--- src/rtl/dfs_cfg_sequencer.sv ---
// dfs_cfg_sequencer: reads MMCM lookup and frequency BRAMs for a request, hands
// the decoded M/D/O fields to the reconfiguration engine and waits for lock.
module dfs_cfg_sequencer #(
  parameter int ADDR_WIDTH   = 10,
  parameter int LOCK_TIMEOUT = 4095
) (
  input  logic                  clk,
  input  logic                  rstn,
  input  logic                  req_valid,
  output logic                  req_ready,
  input  logic [ADDR_WIDTH-1:0] req_addr,
  output logic                  bram36_en,
  output logic [ADDR_WIDTH-1:0] bram36_addr,
  input  logic [35:0]           bram36_dout,
  output logic                  bram18_en,
  output logic [ADDR_WIDTH-1:0] bram18_addr,
  input  logic [17:0]           bram18_dout,
  output logic                  cfg_valid,
  input  logic                  cfg_ready,
  output logic [5:0]            cfg_m,
  output logic [5:0]            cfg_d,
  output logic [5:0]            cfg_o_int,
  output logic [2:0]            cfg_o_frac,
  output logic                  cfg_o_frac_en,
  input  logic                  mmcm_locked,
  output logic                  busy,
  output logic                  done,
  output logic                  err,
  output logic [1:0]            err_code,
  output logic [12:0]           cur_freq,
  output logic                  cur_valid
);
  localparam int CW = $clog2(LOCK_TIMEOUT + 1);
  typedef enum logic [2:0] {IDLE, RD, DEC, CFG, LOCK, DONE} state_t;
  state_t state, next;
  logic [ADDR_WIDTH-1:0] addr;
  logic [CW-1:0] cnt;
  logic [12:0] freq;
  logic bad, lock_ok, timeout, unused_bits;
  assign unused_bits = ^{bram36_dout[35:23], bram36_dout[0], bram18_dout[4:0]};
  assign bad = bram36_dout[22:17] == 6'd0 || bram36_dout[16:11] == 6'd0;
  // lock is masked for the first two LOCK cycles so a stale lock is not taken as new
  assign lock_ok = cnt >= CW'(2) && mmcm_locked;
  assign timeout = cnt == CW'(LOCK_TIMEOUT);
  assign bram36_addr = addr;
  assign bram18_addr = addr;
  always_comb begin
    next = state;
    case (state)
      IDLE:    next = req_valid ? RD : IDLE;
      RD:      next = DEC;
      DEC:     next = bad ? IDLE : CFG;
      CFG:     next = cfg_ready ? LOCK : CFG;
      LOCK:    next = lock_ok ? DONE : timeout ? IDLE : LOCK;
      DONE:    next = IDLE;
      default: next = IDLE;
    endcase
    req_ready = state == IDLE;
    busy      = state != IDLE;
    bram36_en = state == RD;
    bram18_en = state == RD;
    cfg_valid = state == CFG;
    done      = state == DONE;
    err       = (state == DEC && bad) || (state == LOCK && !lock_ok && timeout);
    err_code  = (state == DEC && bad) ? 2'b01 : (state == LOCK && !lock_ok && timeout) ? 2'b10 : 2'b00;
  end
  always_ff @(posedge clk) begin
    if (!rstn) begin
      state         <= IDLE;
      addr          <= '0;
      cnt           <= '0;
      freq          <= '0;
      cfg_m         <= '0;
      cfg_d         <= '0;
      cfg_o_int     <= '0;
      cfg_o_frac    <= '0;
      cfg_o_frac_en <= 1'b0;
      cur_freq      <= '0;
      cur_valid     <= 1'b0;
    end else begin
      state <= next;
      cnt   <= state == LOCK ? cnt + CW'(1) : '0;
      if (state == IDLE && req_valid) addr <= req_addr;
      if (state == DEC) begin
        cfg_m         <= bram36_dout[22:17];
        cfg_d         <= bram36_dout[16:11];
        cfg_o_int     <= bram36_dout[10:5];
        cfg_o_frac    <= bram36_dout[4:2];
        cfg_o_frac_en <= bram36_dout[1];
        freq          <= bram18_dout[17:5];
      end
      if (state == DEC && !bad) cur_valid <= 1'b0;
      if (state == DONE) begin
        cur_freq  <= freq;
        cur_valid <= 1'b1;
      end
    end
  end
endmodule

--- config.mk ---
export PLATFORM = ihp-sg13g2
export DESIGN_NAME = dfs_cfg_sequencer
export DESIGN_NICKNAME = d
export VERILOG_FILES = /design/src/rtl/dfs_cfg_sequencer.sv
export SDC_FILE = /design/constraint.sdc
export NUM_CORES = 1
export LEC_CHECK = 0
export BUFFER_PORTS_ARGS = -buffer_cell sg13g2_buf_2
export CAP_MARGIN = 0
export CORE_MARGIN = 22
export CORE_UTILIZATION = 46
export CTS_CLUSTER_SIZE = 7
export DETAILED_ROUTE_END_ITERATION = 12
export GPL_ROUTABILITY_DRIVEN = 0
export PLACE_DENSITY = 0.78
export RECOVER_POWER = 25
export SYNTH_ARGS = -nofsm -noshare
export SYNTH_HDL_FRONTEND = slang
export SYNTH_SLANG_ARGS = --single-unit
export TNS_END_PERCENT = 10
--- constraint.sdc ---
create_clock -name clk -period 1.1 [get_ports clk]
set_input_delay 0.22 -clock clk [delete_from_list [all_inputs] [get_ports clk]]
set_output_delay 0.22 -clock clk [all_outputs]
set_load 0.01 [all_outputs]
Yosys cells after proc, flatten, opt, wreduce, memory -nomap -nowiden
Index checks and enable logic that the tools add are counted.
{ "classes": {"add_sub_neg": 1, "multipliers": 0, "div_mod_pow": 0, "order_cmp": 1, "eq_ne": 6, "shifts": 0, "mux": 10, "bitwise_logic": 0, "reduce_logical": 16} }
{ "ops": {"columns": ["op", "n"], "rows": [
  ["case mux 3 bit (5 select lines)", 1],
  ["adder 12 x 1 -> 12 bit, second input constant", 1],
  ["== test 12 bit, second input constant", 1],
  [">= comparator 12 x 2 -> 1 bit, second input constant", 1],
  ["zero test 6 bit", 2],
  ["two-way mux 3 bit", 3],
  ["== test 3 x 2 -> 1 bit, second input constant", 2],
  ["== test 3 bit, second input constant", 2],
  ["logical AND 1 bit", 6],
  ["two-way mux 2 bit", 3],
  ["== test 3 x 1 -> 1 bit, second input constant", 1],
  ["zero test 3 bit", 1],
  ["two-way mux 1 bit", 3],
  ["nonzero test 3 bit", 1],
  ["zero test 1 bit", 2],
  ["logical OR 1 bit", 2],
  ["AND reduction 2 bit", 1],
  ["nonzero test 2 bit", 1]
]} }
{ "totals": {"reg_bits": 74, "latchBits": 0, "ram_bits": 0, "romBits": 0, "wordCells": 45, "mem_count": 0} }

Logic depth before layout (Yosys ltp)
Gate-level depths: netlist of run 1.
{ "depth": {"word_depth": 7, "depth_mapped": 6, "depth_no_buf": 5} }

Least setup slack after synthesis of run 1
Ideal clock, no wire load.
{ "synth_timing": {"kind": "reg-to-output", "startpoint": "reg cnt[1]", "endpoint": "out err", "t_arrival_ps": 880, "required_ps": 880, "path_slack_ps": 0, "stages_incl_launch_ff": 6, "n_path_buf": 1, "cell_sequence": "dfrbpq_1 nand4_1 buf_1 nor4_2 nand3b_1 a21oi_1"} }
{ "synth_via": {"elab_chain_len": 6} }
{ "synth_lines": {"columns": ["item", "line", "text"], "rows": [
  ["start, declared", "37", "logic [CW-1:0] cnt;"],
  ["start signal, assigned", "82", "cnt <= state == LOCK ? cnt + CW'(1) : '0;"],
  [">= comparator 12 x 2 -> 1 bit", "43", "assign lock_ok = cnt >= CW'(2) && mmcm_locked;"],
  ["logical AND 1 bit", "43", null],
  ["zero test 1 bit", "64", "err = (state == DEC && bad) || (state == LOCK && !lock_ok && timeout);"],
  ["logical AND 1 bit", "64", null],
  ["logical AND 1 bit (*)", "64", null],
  ["logical OR 1 bit (*)", "64", null],
  ["end, declared", "28", "output logic err,"]
]} }
Mark *: on every way between the ends. The rest lies on a longest branch, timed or not.

Worst setup path in the final report of run 1
{ "layout_timing": {"startpoint": "reg cnt[7]", "endpoint": "out err"} }
The elaborated chain is that of the path after synthesis.

==> impl_metrics.toml, run 1 <==
[run_status]
status = "finished with violations"
violations = "fanout limit, setup timing"

[place]
io_buffers = 114
post-place-ws_ns = -0.0219
hpwl_um = 10200
dp_cells = 512

[hold_path]
holdPathStages = 2
hold_class = "in -> reg"
holdPathEnd = "state[2]$_SDFF_PN0_"
worstHoldStart = "rstn"

[critical_path]
cp_data_arrival_time_ns = 1.23
end_kind = "primary output"
ff2ff_path_depth = 14
reg2reg_from = "cnt[7]$_SDFF_PN0_"
required_ns = 0.88
reg2reg_slack_ns = -0.32
reg2reg_to = "cnt[9]$_SDFF_PN0_"
cp-start-kind = "register"
critical_path_class = "reg -> out"
cp_max_fo = 3

[global_routing]
grt_pass1_wl_um = 19400
grt_pass1_vias = 2835
grtUsageTotal_pct = 6.82
antenna_found_initial = 0
grt_max_degree = 17
grt_overflow_total = 0

[sta]
fanout_violations = 1
maxSlewViolCount = 0
skew_ns = 0.00290
rsz0062_at_grt = "yes"
period_minus_slack_ns = 1.45
setup_slack_ns = -0.345
fmax_mhz = 692
post-route-period-util_pct = 131
max_slew.worst_pin.slew_ns = 0.201
setup_violations = 13
slew-limit-headroom_pct = 92.0
hold_viol_final = 0

[synth]
synth.top_cells.by_count = "74 x dfrbpq_1, 60 x and2_1, 58 x mux2_1, 20 x buf_1, 18 x nor2_1"
synth_top_area_cell = "dfrbpq_1"
ys_top_cells_by_area = "dfrbpq_1 58%, mux2_1 17%, and2_1 8.7%, buf_1 2.3%, nor2_1 2.1%"
avgSynthCellArea_um2 = 20.6
ys_warn_count = 1
yosys_register_bits = 74
ys_types = 28
yosysSeqAreaShare_pct = 57.7
synth_ff_type = "dfrbpq_1"
yosysMostFrequentCell = "dfrbpq_1"
synth_cells = 305
netlist_area_mm2 = 0.00629
synth_top_area_share_pct = 57.7

[layout]
regArea_mm2 = 0.00363
finalNetCount = 610
syn_to_final_growth_pct = 35.6
multi_input_area_mm2 = 0.00239
drive_gt1_share_pct = 22.4
num-fill-cells = 674
num_antenna_cells = 0
layoutNonFillerInstCount = 545

[clock_tree]
clockRootBuffer = "buf_4"
clkSinkCount = 74
clock_latency_ns = 0.33
hold_buffers = 0
path_clk_slew_ns = 0.03
numCtsBuffers = 17
cts_tree = "built"
cts_max_level = 4
ctsLongestPathBuffers = 2

[drt]
vias = 2621
first_pass_iters = 4
vias_per_cell = 4.81
drtIter0Drc = 103
drc_errors = 0
wire_per_inst_um = 23.0
routed_wl_um = 12500
antenna_left = 0

[job]
maxCapViolCount = 0

[die]
num_tap_cells = 0
start_util_pct = 47.5
rows = 30
core_mm2 = 0.0132
dieArea_mm2 = 0.0259
io_pins = 134
die_w_um = 161
die_h_um = 161

[power]
p_per_area_mw_per_mm2 = 745
total_power_uw = 6350
p_leak_uw = 0.344
vdd_ir_drop_max_mv = 14.0
-- repair_timing --
item / 4_1_cts / 5_1_grt
setup endpoints to repair: 10 / 15
cloned: 0 / 0
endpoints found under the hold margin: 0 / 0
resized for setup: 12 / 1
setup buffers: 9 / 1
pin swaps: 5 / 3
-- area by class of cell --
cell class / instances / share of cell area [%]
sequential: 74 / 42.6
tie: 74 / 6.30
clock buffer: 17 / 4.60
clock inverter: 6 / 0.383
timing repair buffer: 170 / 17.6
inverter: 8 / 0.575
multi-input combinational: 196 / 28.0
-- sequential cells by signal, summed over array words and instances, names as in the netlist --
name,flops
freq,13
cnt,12
cur_freq,13
cfg_o_frac,3
state,3
bram18_addr,10
cfg_d,6
cfg_o_int,6
cur_valid,1
cfg_m,6
cfg_o_frac_en,1
-- placed cells by master, fill, tap and decap left out, drive strengths merged --
cell,Yosys,routed
nand4,2,2
nand3,4,4
inv,8,14
a21o,1,1
nor2,18,18
nor2b,5,5
tiehi,1,74
or2,2,2
nand2b,3,3
nor3,5,5
nor4,5,5
buf,26,187
o21ai,4,4
a22oi,2,2
xnor2,9,9
a21oi,5,5
nand2,10,10
mux2,58,58
dfrbpq,74,74
xor2,2,2
nand3b,1,1
and2,60,60
-- worst max-delay path: stages (launching register included) --
cell and delay [ns]:
dfrbpq_1 0.18, nand4_1 0.16, nor4_2 0.24, nand3b_1 0.13, a21oi_1 0.08, buf_2 0.10
-- stage by stage --
step | hold WS [ns] | area, um2 | setup TNS [ns] | util (%)
floorplan | 0.283 | 6820 | 0 | -
global placement | 0.328 | 8010 | -0.0281 | 60.6
detailed placement | 0.333 | 8010 | -0.0512 | 60.6
CTS | 0.0877 | 8560 | -2.62 | 64.7
global route | 0.0870 | 8520 | -3.95 | 64.4
finish | 0.100 | 8520 | -2.63 | 64.4
-- logic make-up (layout without fill, tap and decap cells) --
logic type / Yosys count / after routing / share of synthesized area [%]
and+or+nand+nor: 115 / 115 / 16.3
DFF: 74 / 74 / 57.7
muxes: 58 / 58 / 16.7
buffers and inverters: 34 / 201 / 4.76
AOI/OAI and AO/OA: 12 / 12 / 1.85
xor gates and xnor gates: 11 / 11 / 2.54
other: 1 / 74 / 0.115
-- per-layer routing --
layer	vias to the layer above	track usage (%)	wire length, um
Metal5	-	0	0
Metal4	0	0.194	202
Metal3	33	10.1	5290
Metal2	1124	17.9	7040
Metal1	1464	-	-
-- worst max-delay path by stage --
| stage | slack [ns] | start | endpoint |
|---|---|---|---|
| 2_1_floorplan | 0.02 | cnt[6]$_SDFF_PN0_ | err |
| 3_3_place_gp | -0.02 | bram36_dout[16] | err_code[0] |
| 3_5_place_dp | -0.02 | cnt[1]$_SDFF_PN0_ | err |
| 4_1_cts | -0.36 | cnt[4]$_SDFF_PN0_ | err |
| 5_1_grt | -0.49 | cnt[7]$_SDFF_PN0_ | err |
| 6_report | -0.35 | cnt[7]$_SDFF_PN0_ | err |
-- power by group --
group / switching, uW / internal [uW]
clock: 707 / 1110
sequential: 45.6 / 3810
combinational: 286 / 387
No activity file was read; power rests on OpenSTA's default activity.
==> inputs of run 2 (changes only) <==
--- a/config.mk
+++ b/config.mk
@@ -8,12 +8,13 @@
 export BUFFER_PORTS_ARGS = -buffer_cell sg13g2_buf_2
 export CAP_MARGIN = 0
 export CORE_MARGIN = 22
-export CORE_UTILIZATION = 46
+export CORE_UTILIZATION = 51
 export CTS_CLUSTER_SIZE = 7
 export DETAILED_ROUTE_END_ITERATION = 12
 export GPL_ROUTABILITY_DRIVEN = 0
-export PLACE_DENSITY = 0.78
+export PLACE_DENSITY = 0.82
 export RECOVER_POWER = 25
+export SKIP_LAST_GASP = 1
 export SYNTH_ARGS = -nofsm -noshare
 export SYNTH_HDL_FRONTEND = slang
 export SYNTH_SLANG_ARGS = --single-unit
==> constraint.sdc (replaced) <==
create_clock -name clk -period 1.56 [get_ports clk]
set_input_delay 0.078 -clock clk [delete_from_list [all_inputs] [get_ports clk]]
set_output_delay 0.078 -clock clk [all_outputs]
set_load 0.01 [all_outputs]
==> run 2 against run 1 <==
Compared with the run above: the run ends with fanout limit unresolved; sequential cell count is the same; clock power shrank 30%; sequential power shrank 30%; setup slack gained 0.44 ns; die area shrank 7.2%; global-route usage grew 0.19 points; sequential share of layout area grew 0.15 points; largest cell class unchanged.
==> impl_metrics.toml, run 2 (synthesized netlist as in run 1, its figures left out) <==
[drt]
vias_per_cell = 4.78
wire_per_inst_um = 23.7
wl_metal2_um = 7480
drtIter0Drc = 76
drc_errors = 0
vias = 2550
antenna_left = 0
metal4_wirelength_um = 159
first_pass_iters = 4
top_layer = "Metal4"
wl_metal3_um = 4970
routed_wl_um = 12600

[run_status]
violations = "fanout limit"
status = "finished with violations"

[layout]
drive_gt1_share_pct = 18.9
finalNetCount = 598
top_regs = "cur_freq (13), freq (13), cnt (12)"
num_antenna_cells = 0
final_cell_mix = "80 x buf_2, 74 x dfrbpq_1, 74 x tiehi, 60 x and2_1, 58 x mux2_1"
syn_to_final_growth_pct = 35.0
final_common_cell = "buf_2"
utilization_pct = 69.8

[clock_tree]
clock_latency_ns = 0.33
numCtsBuffers = 17
cts_resized = 0
cts_max_level = 4
clockRootBuffer = "buf_4"
clkSinkCount = 74
path_clk_slew_ns = 0.03
cts_tree = "built"
ctsLongestPathBuffers = 2

[hold_path]
hold_class = "in -> reg"
worstHoldStart = "bram36_dout[4]"

[place]
hpwl_um = 9910
io_buffers = 114

[sta]
slew-limit-headroom_pct = 88.4
hold_viol_final = 0
period_minus_slack_ns = 1.47
post-route-period-util_pct = 94.2
setup_violations = 0
maxSlewViolCount = 0
max_slew.worst_pin.slew_ns = 0.290
fmax_mhz = 681
rsz0062_at_grt = "yes"
hold_ws_ns = 0.0129
skew_ns = 0.00335
fanout_violations = 1

[critical_path]
critPathLaunch = "state[1]$_SDFF_PN0_"
required_ns = 1.48
critPathMaxStageDelay_ns = 0.23
slowest_stage = "buf_1"
reg2reg_from = "state[1]$_SDFF_PN0_"
end_kind = "primary output"
cp_data_arrival_time_ns = 1.39
cp-start-kind = "register"
cp_max_fo = 8
critical_path_class = "reg -> out"
cp_common_cell = "nor2b_2"
crit_chain = "nor2b_2, nor2b_2, buf_1, nor2b_1, buf_2"

[die]
num_tap_cells = 0
core_mm2 = 0.0122
dieArea_mm2 = 0.0240
die_w_um = 155
io_pins = 134
die_h_um = 155
rows = 29
start_util_pct = 51.7

[global_routing]
antenna_found_initial = 0
grt_pass1_wl_um = 18400
grtUsageTotal_pct = 7.02
grt_overflow_total = 0
grt_pass1_vias = 2800
grt_max_degree = 17

[power]
total_power_uw = 4470
p_leak_uw = 0.282
p_per_area_mw_per_mm2 = 527
vdd_ir_drop_max_mv = 8.14

[job]
maxCapViolCount = 0
run 2: changes by cell type in the layout (fill, tap and decap cells not counted), moves of 3 or more:
cell,before,now
buf_2,87,80
buf_8,22,16
nor3_1,2,5
buf_1,76,55
dlygate4sd3_1,0,23
nor3_2,3,0
run 2: worst paths after layout:
| check | cells after the start | endpoint | slack, ns |
|---|---|---|---|
| min reg2reg | 1 | cnt[0]$_SDFF_PN0_ | 0.32 |
| max reg2reg | 5 | cfg_o_int[5]$_SDFFE_PN0P_ | 0.31 |
| max | 5 | err_code[0] | 0.09 |
| min | 3 | cfg_o_frac[2]$_SDFFE_PN0P_ | 0.01 |
run 2: cell type report:
class / count / area, um2
clock inverters: 6 / 32.7
tie cells: 74 / 537
inverters: 8 / 45.4
fillers: 574 / 3670
clock buffers: 17 / 392
multi-input cells: 196 / 2360
flip-flops and latches: 74 / 3630
repair buffers: 158 / 1500
run 2: power by group:
part	switching (uW)	internal [uW]	total [uW]
registers	34.7	2690	2720
logic	200	270	470
clock network	495	783	1280
total	730	3740	4470
run 2: layer usage:
metal / track usage [%] / up-vias
Metal4: 0 / 0
Metal3: 10.2 / 20
Metal5: 0 / -
Metal1: - / 1435
Metal2: 19.0 / 1095
run 2: repair_timing:
item,CTS,global route
hold endpoints to repair,9,17
endpoints found under the setup margin,0,3
hold buffers,6,17
setup buffers,0,1
run 2: metrics by stage:
stage	cell area (um2)	setup slack, ns	setup TNS (ns)	std cells
final	8490	0.0910	0	533
after global placement	7740	0.341	0	486
after floorplan	6820	0.570	0	378
after global routing	8490	-0.0292	-0.0292	533
after detailed placement	7740	0.301	0	486
after CTS	8260	0.0488	0	515
run 2: critical path, delay by kind of cell, from the launching register on:
family,cells,cell delay [ns]
and+or+nand+nor,3,0.51
buffers and inverters,2,0.33
DFF,1,0.21
==> inputs of run 3 (changes only) <==
--- a/config.mk
+++ b/config.mk
@@ -7,7 +7,7 @@
 export LEC_CHECK = 0
 export BUFFER_PORTS_ARGS = -buffer_cell sg13g2_buf_2
 export CAP_MARGIN = 0
-export CORE_MARGIN = 22
+export CORE_ASPECT_RATIO = 0.9
 export CORE_UTILIZATION = 51
 export CTS_CLUSTER_SIZE = 7
 export DETAILED_ROUTE_END_ITERATION = 12
==> run 3 against run 2 <==
Compared with the run above: maximum frequency up 3.4%; largest cell class unchanged; design area down 0.92%; critical path depth up 1; global-route usage up 0.58 points; clock power about the same; sequential share of layout area up 0.40 points; the run still ends with fanout limit unresolved; critical path type unchanged; clock skew up 0.0026 ns.
==> impl_metrics.toml, run 3 (synthesized netlist as in run 1, its figures left out) <==
[global_routing]
antenna_found_initial = 0
gr-usage-metal4_pct = 0
busiest_layer = "Metal2"
use_metal3_pct = 12.0
grt_overflow_total = 0
grt_max_degree = 17
grt_pass1_wl_um = 18200
grtUsageTotal_pct = 7.59
use_metal2_pct = 19.3
grt_pass1_vias = 2781

[drt]
wl_metal3_um = 5160
vias = 2535
vias_per_cell = 4.80
metal4_wirelength_um = 105
routed_wl_um = 12000
drc_errors = 0
first_pass_iters = 4
drtIter0Drc = 90
wire_per_inst_um = 22.8
wl_metal2_um = 6760
antenna_left = 0

[layout]
num-fill-cells = 547
final_common_cell = "buf_2"
syn_to_final_growth_pct = 33.8
layoutNonFillerInstCount = 528
design_area_mm2 = 0.00841
num_antenna_cells = 0
top_regs = "cur_freq (13), freq (13), cnt (12)"
finalNetCount = 593
drive_gt1_share_pct = 19.9
final_cell_mix = "83 x buf_2, 74 x dfrbpq_1, 74 x tiehi, 60 x and2_1, 58 x mux2_1"

[clock_tree]
clock_latency_ns = 0.33
path_clk_slew_ns = 0.03
ctsLongestPathBuffers = 2
cts_tree = "built"
cts_max_level = 4
clkSinkCount = 74
numCtsBuffers = 17
clockRootBuffer = "buf_4"
cts_resized = 0

[die]
rows = 27
dieArea_mm2 = 0.0213
die_w_um = 152
num_tap_cells = 0
core_mm2 = 0.0119
io_pins = 134
die_h_um = 140
start_util_pct = 52.8

[power]
p_leak_uw = 0.272
vdd_ir_drop_max_mv = 6.37
p_per_area_mw_per_mm2 = 531

[place]
placed_area_mm2 = 0.00775
dp_cells = 486
io_buffers = 114
hpwl_um = 9410

[job]
maxCapViolCount = 0

[critical_path]
cp_max_fo = 4
end_kind = "primary output"
cp-start-kind = "register"
critical_path_class = "reg -> out"
required_ns = 1.48
cp_data_arrival_time_ns = 1.34

[sta]
skew_ns = 0.00591
setup_violations = 0
maxSlewViolCount = 0
fanout_violations = 1
post-route-period-util_pct = 91.1
period_minus_slack_ns = 1.42
rsz0062_at_grt = "no"
setup_tns_ns = 0
hold_viol_final = 0
fmax_mhz = 704
slew-limit-headroom_pct = 89.7
max_slew.worst_pin.slew_ns = 0.258

[hold_path]
hold_class = "in -> reg"

[run_status]
violations = "fanout limit"
status = "finished with violations"
==> run 3: changes by cell type in the layout (fill, tap and decap cells not counted) <==
| cell | change |
|---|---|
| buf_1 | -3 |
| buf_2 | +3 |
| buf_4 | +1 |
| dlygate4sd3_1 | -6 |
==> run 3: where the power goes <==
part | switching, uW | internal (uW)
clock | 495 | 783
sequential | 34.7 | 2690
combinational | 200 | 263
==> run 3: worst paths after layout <==
path	start	end	slack, ns	cells past startpoint
worst max-delay path	cnt[6]$_SDFF_PN0_	err	0.14	6
worst min-delay path	req_addr[6]	bram18_addr[6]$_SDFFE_PN0P_	0.02	3
worst max register to register	cnt[6]$_SDFF_PN0_	state[2]$_SDFF_PN0_	0.25	6
worst min register to register	cnt[0]$_SDFF_PN0_	cnt[0]$_SDFF_PN0_	0.31	1
==> run 3: layout make-up <==
class	count	area, um2	area share, %
flip-flops and latches	74	3630	43.1
multi-input cells	196	2360	28.0
repair buffers	153	1420	16.9
tie cells	74	537	6.39
clock buffers	17	392	4.66
inverters	8	45.4	0.539
clock inverters	6	32.7	0.388
==> run 3: critical path, stage by stage, from the launching register on <==
cell and delay [ns]:
dfrbpq_1 0.22, nand4_1 0.14, buf_4 0.11, nor4_2 0.19
nand3b_1 0.13, a21oi_1 0.11, buf_2 0.11
==> run 3: per-stage QoR <==
step	setup WS, ns	power, uW	hold WS, ns	utilization [%]
2_1_floorplan	0.570	3040	0.251	-
3_3_place_gp	0.305	3180	0.304	65.1
3_5_place_dp	0.289	3190	0.307	65.1
4_1_cts	0.0351	4470	0.000177	68.9
5_1_grt	0.00812	4610	0.000651	70.6
6_report	0.139	4460	0.0182	70.6
==> run 3: per-layer routing <==
layer   vias up  part of all wire [%]
Metal3       16                    43
Metal1     1428                     -
Metal5        -                     0
Metal4        0                  0.87
Metal2     1091                    56
==> run 3: what timing repair did <==
item / in CTS / in global routing
hold buffers: 2 / 15
setup endpoints to repair: 0 / 1
setup buffers: 0 / 2
hold endpoints to repair: 4 / 15
